<file path="src/rtl/sha_pad_pkg.sv">
// Shared types and helpers for the SHA-2 stream padder.
package sha_pad_pkg;

  typedef enum logic [1:0] {FILL, PAD, EMIT, EXTRA} state_e;

  localparam logic [7:0] MARKER = 8'h80;

  // True when a marker at byte offset p still leaves room for the length field.
  function automatic logic last_word_fits(input int unsigned block_w, input int unsigned len_w,
                                          input int unsigned p);
    return p <= (block_w / 8 - len_w / 8 - 1);
  endfunction

endpackage

</file>
<file path="src/rtl/sha_stream_padder_if.sv">
// Message word stream in, padded block stream out.
interface sha_stream_padder_if #(
  parameter int unsigned BLOCK_W = 512,
  parameter int unsigned WORD_W  = 32
);
  logic               i_valid;
  logic               o_ready;
  logic [WORD_W-1:0]  i_data;
  logic               i_last;
  logic [2:0]         i_last_bytes;
  logic               o_blk_valid;
  logic               i_blk_ready;
  logic [BLOCK_W-1:0] o_blk;
  logic               o_blk_first;
  logic               o_blk_last;

  modport slave (
    input  i_valid, i_data, i_last, i_last_bytes, i_blk_ready,
    output o_ready, o_blk_valid, o_blk, o_blk_first, o_blk_last
  );

  modport master (
    output i_valid, i_data, i_last, i_last_bytes, i_blk_ready,
    input  o_ready, o_blk_valid, o_blk, o_blk_first, o_blk_last
  );
endinterface

</file>
<file path="src/rtl/sha_pad_tail_word.sv">
// Masks bytes past the message end and drops the 0x80 marker into the last word when it fits.
module sha_pad_tail_word
  import sha_pad_pkg::*;
(
  input  logic [31:0] i_word,
  input  logic [2:0]  i_last_bytes,
  output logic [31:0] o_word,
  output logic        o_marker_next
);

  always_comb begin
    o_word        = i_word;
    o_marker_next = 1'b0;
    case (i_last_bytes)
      3'd0:    o_word = {MARKER, 24'h0};
      3'd1:    o_word = {i_word[31:24], MARKER, 16'h0};
      3'd2:    o_word = {i_word[31:16], MARKER, 8'h0};
      3'd3:    o_word = {i_word[31:8], MARKER};
      default: o_marker_next = 1'b1;
    endcase
  end

endmodule

</file>
<file path="src/rtl/sha_stream_padder.sv">
// SHA-2 message padder: packs 32-bit words into blocks and appends marker, zero fill and length.
module sha_stream_padder
  import sha_pad_pkg::*;
#(
  parameter int unsigned BLOCK_W = 512,
  parameter int unsigned LEN_W   = 64,
  parameter int unsigned WORD_W  = 32
) (
  input  logic                i_clk,
  input  logic                i_rst_n,
  sha_stream_padder_if.slave  bus
);

  localparam int unsigned NW   = BLOCK_W / WORD_W;
  localparam int unsigned WP_W = $clog2(NW);
  localparam int unsigned P_W  = WP_W + 3;
  localparam int unsigned LW   = LEN_W / WORD_W;

  state_e                    r_state, w_state_nxt;
  logic [NW-1:0][WORD_W-1:0] r_buf;
  logic [WP_W-1:0]           r_wp, w_wp_nxt;
  logic [LEN_W-1:0]          r_len, w_len_add;
  logic [2:0]                r_last_bytes;
  logic                      r_marker_next, r_marker_pend, r_extra, r_blk_last, r_not_first;
  logic                      w_accept, w_wp_max, w_fits, w_marker_next;
  logic [P_W-1:0]            w_p;
  logic [31:0]               w_tail_word;

  sha_pad_tail_word u_tail (
    .i_word        (bus.i_data),
    .i_last_bytes  (bus.i_last_bytes),
    .o_word        (w_tail_word),
    .o_marker_next (w_marker_next)
  );

  assign w_accept  = bus.i_valid && bus.o_ready;
  assign w_wp_nxt  = r_wp + WP_W'(1);
  assign w_wp_max  = (r_wp == WP_W'(NW - 1));
  assign w_len_add = bus.i_last ? LEN_W'({bus.i_last_bytes, 3'b000}) : LEN_W'(WORD_W);
  assign w_p       = P_W'({r_wp, 2'b00}) + P_W'(r_last_bytes);
  assign w_fits    = last_word_fits(BLOCK_W, LEN_W, 32'(w_p));

  always_ff @(posedge i_clk) begin
    if (!i_rst_n) r_state <= FILL;
    else          r_state <= w_state_nxt;
  end

  always_comb begin
    w_state_nxt = r_state;
    unique case (r_state)
      FILL:    if (w_accept) begin
                 if (bus.i_last)    w_state_nxt = PAD;
                 else if (w_wp_max) w_state_nxt = EMIT;
               end
      PAD:     w_state_nxt = EMIT;
      EMIT:    if (bus.i_blk_ready) w_state_nxt = r_extra ? EXTRA : FILL;
      EXTRA:   w_state_nxt = EMIT;
      default: w_state_nxt = FILL;
    endcase
  end

  always_comb begin
    bus.o_ready     = i_rst_n && (r_state == FILL);
    bus.o_blk_valid = (r_state == EMIT);
    bus.o_blk       = r_buf;
    bus.o_blk_first = (r_state == EMIT) && !r_not_first;
    bus.o_blk_last  = (r_state == EMIT) && r_blk_last;
  end

  // Buffer is cleared on every handshake, so bytes past the marker are already zero.
  always_ff @(posedge i_clk) begin
    if (!i_rst_n) begin
      r_buf         <= '0;
      r_wp          <= '0;
      r_len         <= '0;
      r_last_bytes  <= '0;
      r_marker_next <= 1'b0;
      r_marker_pend <= 1'b0;
      r_extra       <= 1'b0;
      r_blk_last    <= 1'b0;
      r_not_first   <= 1'b0;
    end else begin
      unique case (r_state)
        FILL: if (w_accept) begin
          r_buf[~r_wp] <= bus.i_last ? w_tail_word : bus.i_data;
          r_len        <= r_len + w_len_add;
          if (bus.i_last) begin
            r_last_bytes  <= bus.i_last_bytes;
            r_marker_next <= w_marker_next;
          end else begin
            r_wp <= w_wp_nxt;
          end
        end
        PAD: begin
          if (r_marker_next && !w_wp_max) r_buf[~w_wp_nxt][WORD_W-1 -: 8] <= MARKER;
          if (w_fits) begin
            r_buf[LW-1:0] <= r_len;
            r_blk_last    <= 1'b1;
          end else begin
            r_extra       <= 1'b1;
            r_marker_pend <= r_marker_next && w_wp_max;
          end
        end
        EMIT: if (bus.i_blk_ready) begin
          r_buf       <= '0;
          r_wp        <= '0;
          r_not_first <= !r_blk_last;
          r_blk_last  <= 1'b0;
          if (r_blk_last) r_len <= '0;
        end
        EXTRA: begin
          r_buf[NW-1][WORD_W-1] <= r_marker_pend;
          r_buf[LW-1:0]         <= r_len;
          r_blk_last            <= 1'b1;
          r_extra               <= 1'b0;
          r_marker_pend         <= 1'b0;
        end
        default: ;
      endcase
    end
  end

  a_last_bytes_legal: assert property (@(posedge i_clk) disable iff (!i_rst_n)
      (bus.i_valid && bus.o_ready && bus.i_last) |-> (bus.i_last_bytes <= 3'd4));

endmodule

</file>
<file path="src/flat_wrapper.sv">
// flat-port wrapper written by rule: the top's interface ports become plain ports
module sha_stream_padder_flat import sha_pad_pkg::*;
#(
  parameter int unsigned BLOCK_W = 512,
  parameter int unsigned LEN_W   = 64,
  parameter int unsigned WORD_W  = 32
)
  (i_clk, i_rst_n, bus_i_valid, bus_i_data, bus_i_last, bus_i_last_bytes, bus_i_blk_ready, bus_o_ready, bus_o_blk_valid, bus_o_blk, bus_o_blk_first, bus_o_blk_last);
  sha_stream_padder_if #(.BLOCK_W(BLOCK_W), .WORD_W(WORD_W)) bus_i ();
  input  logic i_clk;
  input  logic i_rst_n;
  input wire logic [$bits(bus_i.i_valid)-1:0] bus_i_valid;
  input wire logic [$bits(bus_i.i_data)-1:0] bus_i_data;
  input wire logic [$bits(bus_i.i_last)-1:0] bus_i_last;
  input wire logic [$bits(bus_i.i_last_bytes)-1:0] bus_i_last_bytes;
  input wire logic [$bits(bus_i.i_blk_ready)-1:0] bus_i_blk_ready;
  output wire logic [$bits(bus_i.o_ready)-1:0] bus_o_ready;
  output wire logic [$bits(bus_i.o_blk_valid)-1:0] bus_o_blk_valid;
  output wire logic [$bits(bus_i.o_blk)-1:0] bus_o_blk;
  output wire logic [$bits(bus_i.o_blk_first)-1:0] bus_o_blk_first;
  output wire logic [$bits(bus_i.o_blk_last)-1:0] bus_o_blk_last;
  assign bus_i.i_valid = bus_i_valid;
  assign bus_i.i_data = bus_i_data;
  assign bus_i.i_last = bus_i_last;
  assign bus_i.i_last_bytes = bus_i_last_bytes;
  assign bus_i.i_blk_ready = bus_i_blk_ready;
  assign bus_o_ready = bus_i.o_ready;
  assign bus_o_blk_valid = bus_i.o_blk_valid;
  assign bus_o_blk = bus_i.o_blk;
  assign bus_o_blk_first = bus_i.o_blk_first;
  assign bus_o_blk_last = bus_i.o_blk_last;
  sha_stream_padder #(.BLOCK_W(BLOCK_W), .LEN_W(LEN_W), .WORD_W(WORD_W)) u_core (.i_clk(i_clk), .i_rst_n(i_rst_n), .bus(bus_i));
endmodule
</file>
<file path="config.mk">
export PLATFORM = asap7
export DESIGN_NAME = sha_stream_padder_flat
export DESIGN_NICKNAME = d
export VERILOG_FILES = /design/src/rtl/sha_pad_pkg.sv /design/src/rtl/sha_stream_padder_if.sv /design/src/rtl/sha_pad_tail_word.sv /design/src/rtl/sha_stream_padder.sv /design/src/flat_wrapper.sv
export SDC_FILE = /design/constraint.sdc
export NUM_CORES = 1
export LEC_CHECK = 0
export BUFFER_PORTS_ARGS = -buffer_cell BUFx2_ASAP7_75t_R
export CAP_MARGIN = 20
export CORE_MARGIN = 2
export CORE_UTILIZATION = 60
export CORNER = BC
export DETAILED_ROUTE_END_ITERATION = 12
export PLACE_DENSITY = 0.87
export SYNTH_ARGS = -nofsm -noshare
export SYNTH_HDL_FRONTEND = slang
export SYNTH_SLANG_ARGS = --single-unit
</file>
<file path="constraint.sdc">
# times in ps, capacitances in fF
create_clock -name i_clk -period 500 [get_ports i_clk]
set_input_delay 0 -clock i_clk [delete_from_list [all_inputs] [get_ports i_clk]]
set_output_delay 0 -clock i_clk [all_outputs]
set_load 2 [all_outputs]
</file>
==> results of run 1 <==
[worst register-to-register path, stage delays in order (launching register included)]
cell and delay (ps):
DFFHQNx1 58, BUFx3 37, AND3x2 34, AO221x1 55, NAND2x1 51, OR3x1 89
OAI22x1 43
[logic make-up (layout without fill, tap and decap cells)]
logic type	after synthesis	count (layout)
flops	584	584
buf+inv	825	1449
compound gates	758	758
simple gates	462	462
xor+xnor	12	12
[metrics by stage]
step / power, mW / area, um2 / cells / hold WS (ps) / setup slack [ps]
6_report: 3.36 / 419 / 3445 / 3.37 / 117
5_1_grt: 3.40 / 419 / 3445 / 2.98 / 114
4_1_cts: 3.35 / 419 / 3445 / 0.134 / 128
3_5_place_dp: 2.12 / 392 / 3191 / 34.6 / 130
3_3_place_gp: 2.12 / 392 / 3191 / 33.6 / 134
2_1_floorplan: 2.09 / 360 / 2641 / 6.25 / 248
[path summary, 6_finish.rpt]
path                               from                    end  slack (ps)  cells past startpoint
setup reg to reg      u_core.r_state[0]  u_core.bus.o_blk[128]         117                      6
hold reg to reg   u_core.bus.o_blk[350]  u_core.bus.o_blk[350]          36                      1
setup / recovery      u_core.r_state[0]  u_core.bus.o_blk[128]         117                      6
hold / removal            bus_i_data[0]   u_core.bus.o_blk[32]           3                      7
[registers in the layout, indices dropped and copies added (netlist names), 2 cells and up]
register,count
u_core.r_state,2
u_core.r_wp,4
u_core.r_len,61
u_core.bus.o_blk,512
[repair_timing]
action,4_1_cts,5_1_grt
hold buffers,203,0
hold endpoints to repair,357,0
endpoints found under the setup margin,0,0
[cell usage in the layout, fill, tap and decap left out, types with 24 or more instances in the layout]
| cell type | count |
|---|---|
| DFFHQNx1 | 584 |
| AO21x1 | 48 |
| OA21x2 | 32 |
| AO32x1 | 111 |
| OR4x1 | 46 |
| BUFx3 | 24 |
| AND2x2 | 111 |
| INVx1 | 610 |
| AOI21x1 | 29 |
| NAND2x1 | 59 |
| OR3x1 | 83 |
| AND3x1 | 53 |
| OR2x2 | 36 |
| OAI22x1 | 413 |
| BUFx2 | 763 |
| AO22x1 | 44 |
| BUFx16f | 26 |
| OAI21x1 | 42 |
[area by class of cell]
cell class                      count  area [um2]  share of cell area
Clock buffer                       43        11.2              0.0266
Clock inverter                      8        1.20             0.00285
Inverter                          612        26.8              0.0640
Multi-Input combinational cell   1232         146               0.349
Sequential cell                   584         170               0.406
Tap cell                          180        5.25              0.0125
Timing Repair Buffer              786        57.9               0.138
[per-layer routing]
layer,track usage,part of all wire
M2,0.328,0.29
M3,0.333,0.49
M6,0,0.00062
M7,0,0
M5,0.0418,0.047
M4,0.0689,0.17
[where the power goes]
| group | switching (mW) | total (mW) | internal [mW] |
|---|---|---|---|
| sequential | 0.0119 | 1.79 | 1.78 |
| combinational | 0.225 | 0.309 | 0.0840 |
| clock | 0.628 | 1.26 | 0.636 |
==> metrics, run 1 <==
status finished, final reports clean; number of CTS-inserted buffers 28; Initial DRC Count roughly 810; Bufs and invs on worst path 1; full die area 812 um2; WS Path Type flop to flop; Vert. Die Dim 28.5 um; Worst Path Arrival 445 ps; crit path time final around 380 ps; post-synthesis cell type count 41; vias in the first global route roughly 26000; Final GP Congestion 0.642; startpoint type of the worst setup path flop; xor/xnor cell area share of the yosys netlist 0.00534; clock sinks ~600; Slew Limit Headroom 0.327; Final HPWL DP 8.27 mm; # fillers roughly 2600; M2 wire length 3.29 mm; adder-cell share of the synthesized area 0; worst hold path type primary input to flop; Critical Path Slowest Stage Cell OR3x1; Yosys warning count 1; VDD IR max 4570 uV; setup violators final 0; Final Util 0.706; Synth Flop Type DFFHQNx1; GRT Total Usage 0.158; Mapped Nets 2681; number of diodes 0; clock slew at reported path FFs just over 20 ps; DRC violations left 0; flops & latches, synth about 600; M3 wire length about 5.6 mm; routed wl M4 1.95 mm; Period Utilization, post-route 0.766; maximum clock rate about 2600 MHz; max cap viols 0; post-cts resize count 0; Top Ports between 500 and 600; Worst-Margin Slew ~220 ps; H-tree depth 1; Mapped Cells around 2600; total grt overflow 0; root buf cell BUFx8; die width 28.5 um; setup tns final 0 ps; CP top delay family simple AND/OR/NAND/NOR gates; core footprint 593 um2; WL final between 10 and 15 mm; commonest cells in the netlist 610 x INVx1, 584 x DFFHQNx1, 413 x OAI22x1, 161 x BUFx2; DR vias slightly below 30000; ANT nets after route 0; cell type with the largest total area after synthesis DFFHQNx1; Worst Setup End Kind flop; first-pass GRT wire length between 15 and 20 mm; PortBufs around 560; Hold Vio Cnt, Final 0; fin. max-slew vios 0; largest cells by area after synthesis DFFHQNx1 47%, OAI22x1 17%, INVx1 7.4%; max incr delay on CP 82 ps; Mapped Area ~360 um2; CTS tree built; # rows 90; vias per cell 8.54; post-synth top area share 0.473; CP max FO 20; cell-by-cell trace of the critical path BUFx3 -> AND3x2 -> AO221x1 -> NAND2x1 -> OR3x1 -> OAI22x1; Avg WL per Cell about 3.3 um; Pre-antenna DRT Iters 5; Worst Skew about 15 ps; initial core utilization 0.607; share of layout cells above drive strength 1 0.328; PwrDens about 8000 nW/um2; post-synthesis sequential area ratio 0.473; synthesized area per cell 0.136 um2; Compound-Gate Fraction of Synth Area 0.279; leakage around 250 nW; main combinational cell family by area after synthesis compound AO/OA/AOI/OAI gates; Worst EP required around 560 ps; Post-layout nets ~3300; postcts setup bufs 0; clk buf depth 3; RSZ-0062 raised after global routing no; area grow syn2layout 16.3%; asr flop ratio synth 0; largest net degree at the start of global routing between 100 and 150; worst skew pair latency between 80 and 90 ps; top-count cell post-synth INVx1; post-synthesis simple-gate area fraction 0.122
Note: power is estimated with default switching activity, not from simulation.
==> run 2: changes to the inputs <==
- CORE_UTILIZATION: 60 -> 51
- PLACE_DENSITY: 0.87 -> 0.79
- clock period: 500 -> 348 ps (I/O delays scaled with it)
==> metrics, run 2 (same netlist as run 1, synthesis figures left out) <==
CP max FO 16; Final GP Congestion around 0.64; startpoint type of the worst setup path flop; Critical Path Slowest Stage Cell DFFHQNx1; Final WS setup 8.28 ps; VDD IR max between 6000 and 7000 uV; Pre-antenna DRT Iters 4; first-pass GRT wire length approximately 17 mm; total power around 4.9 mW; Worst Setup End Kind flop; Final Cell Area roughly 430 um2; area post-placement between 300 and 400 um2; most frequent cells in the layout 775 x BUFx2, 610 x INVx1, 584 x DFFHQNx1; Worst Skew 11.3 ps; maximum clock rate 2940 MHz; max reg flops 512; vias in the first global route approximately 26000; Initial DRC Count 874; Worst-Margin Slew 199 ps; status finished, final reports clean; total grt overflow 0; crit path time final 340 ps; clk buf depth 3; full die area 935 um2; post-place setup slack approximately 27 ps; core footprint 694 um2; Worst EP required ~410 ps; Bufs and invs on worst path 0; CTS tree built; ANT nets after route 0; cell-by-cell trace of the critical path AND3x2 -> AO221x1 -> AND3x1 -> NAND2x1 -> OAI22x1; Hold Vio Cnt, Final 0; initial core utilization 0.519; Final Util 0.615; post-route worst hold slack slightly below 3 ps; max incr delay on CP 68 ps; Avg WL per Cell 3.27 um; leakage roughly 260 nW; P_int 3.60 mW; CP top delay family simple AND/OR/NAND/NOR gates; max cap viols 0; Reg area around 170 um2; WL final approximately 12 mm; largest net degree at the start of global routing 90; DRC violations left 0; root buf cell BUFx8; switching fraction of total power 0.261; share of layout cells above drive strength 1 0.339; WS Path Type flop to flop; DR vias ~30000; GRT Total Usage 0.141; setup violators final 0; Vert. Die Dim around 31 um; Clk pwr share 0.377; Top Ports ~560; vias per cell 8.17; area occupied by multi-input gates roughly 150 um2; Reg power frac 0.527; # rows 97; sw power roughly 1.3 mW; PwrDens approximately 11000 nW/um2; number of diodes 0; # fillers 3288; clock slew at reported path FFs around 19 ps; combinational power share 0.096; RSZ-0062 raised after global routing yes; commonest non-fill, non-tap cell in the layout BUFx2; worst hold path type primary input to flop; Post-layout nets approximately 3300; post-cts resize count 0; Worst Path Arrival 403 ps; Final HPWL DP between 8 and 9 mm; fin. max-slew vios 0; number of CTS-inserted buffers 29; Period Utilization, post-route 0.976; clock sinks just under 600; PortBufs about 560; worst skew pair latency roughly 80 ps; H-tree depth 1; die width just over 30 um; area grow syn2layout 18.5%; Slew Limit Headroom 0.379
## run 2: changes by cell type in the layout (fill, tap and decap cells not counted)
cell          previous run  this run
INVx8                    0         1
CKINVDCx6p67             0         1
CKINVDCx5p33             2         1
BUFx3                   24        48
INVx5                    1         2
BUFx2                  763       775
BUFx6f                   4        21
INVx6                    2         3
## run 2: per-layer routing
layer,GRT usage,part of all wire,wire length (um),vias up
M3,0.292,0.48,5580,2892
M5,0.0381,0.050,585,14
M4,0.0584,0.16,1860,496
M6,0,0.00077,9,2
M1,-,-,-,10254
M7,0,0,0,-
M2,0.302,0.31,3620,15477
## run 2: final timing paths
check,start,endpoint,slack (ps),cells after the start
min,bus_i_valid,u_core.r_len[4],3,7
max reg2reg,u_core.r_state[0],u_core.bus.o_blk[123],8,5
min reg2reg,u_core.bus.o_blk[255],u_core.bus.o_blk[255],35,1
max,u_core.r_state[0],u_core.bus.o_blk[123],8,5
## run 2: layout make-up
type,count,area share
Clock buffer,40,0.0256
Tap cell,243,0.0166
Multi-Input combinational cell,1232,0.343
Timing Repair Buffer,842,0.149
Clock inverter,11,0.00372
Sequential cell,584,0.399
Inverter,612,0.0628
## run 2: metrics by stage
| step | TNS, ps | cells |
|---|---|---|
| floorplan | 0 | 2641 |
| global placement | 0 | 3295 |
| detailed placement | 0 | 3295 |
| CTS | 0 | 3563 |
| global route | -2.21 | 3564 |
| finish | 0 | 3564 |
## run 2: worst register-to-register path, delay by kind of cell (launching register included)
family | cells | stage delay, ps
AND/OR/NAND/NOR | 3 | 168
AO/OA/AOI/OAI | 2 | 88
flip-flops | 1 | 68
## run 2: timing repair
action                                  CTS  global route
setup buffers                             0             0
endpoints found under the setup margin    0             4
hold endpoints to repair                516             1
hold buffers                            217             1
## run 2: power groups by stage
stage	combinational, mW	clock, mW	sequential [mW]
2_1_floorplan	0.344	0	2.65
3_3_place_gp	0.411	0	2.66
3_5_place_dp	0.414	0	2.66
4_1_cts	0.459	1.83	2.57
5_1_grt	0.477	1.90	2.57
6_report	0.466	1.84	2.57
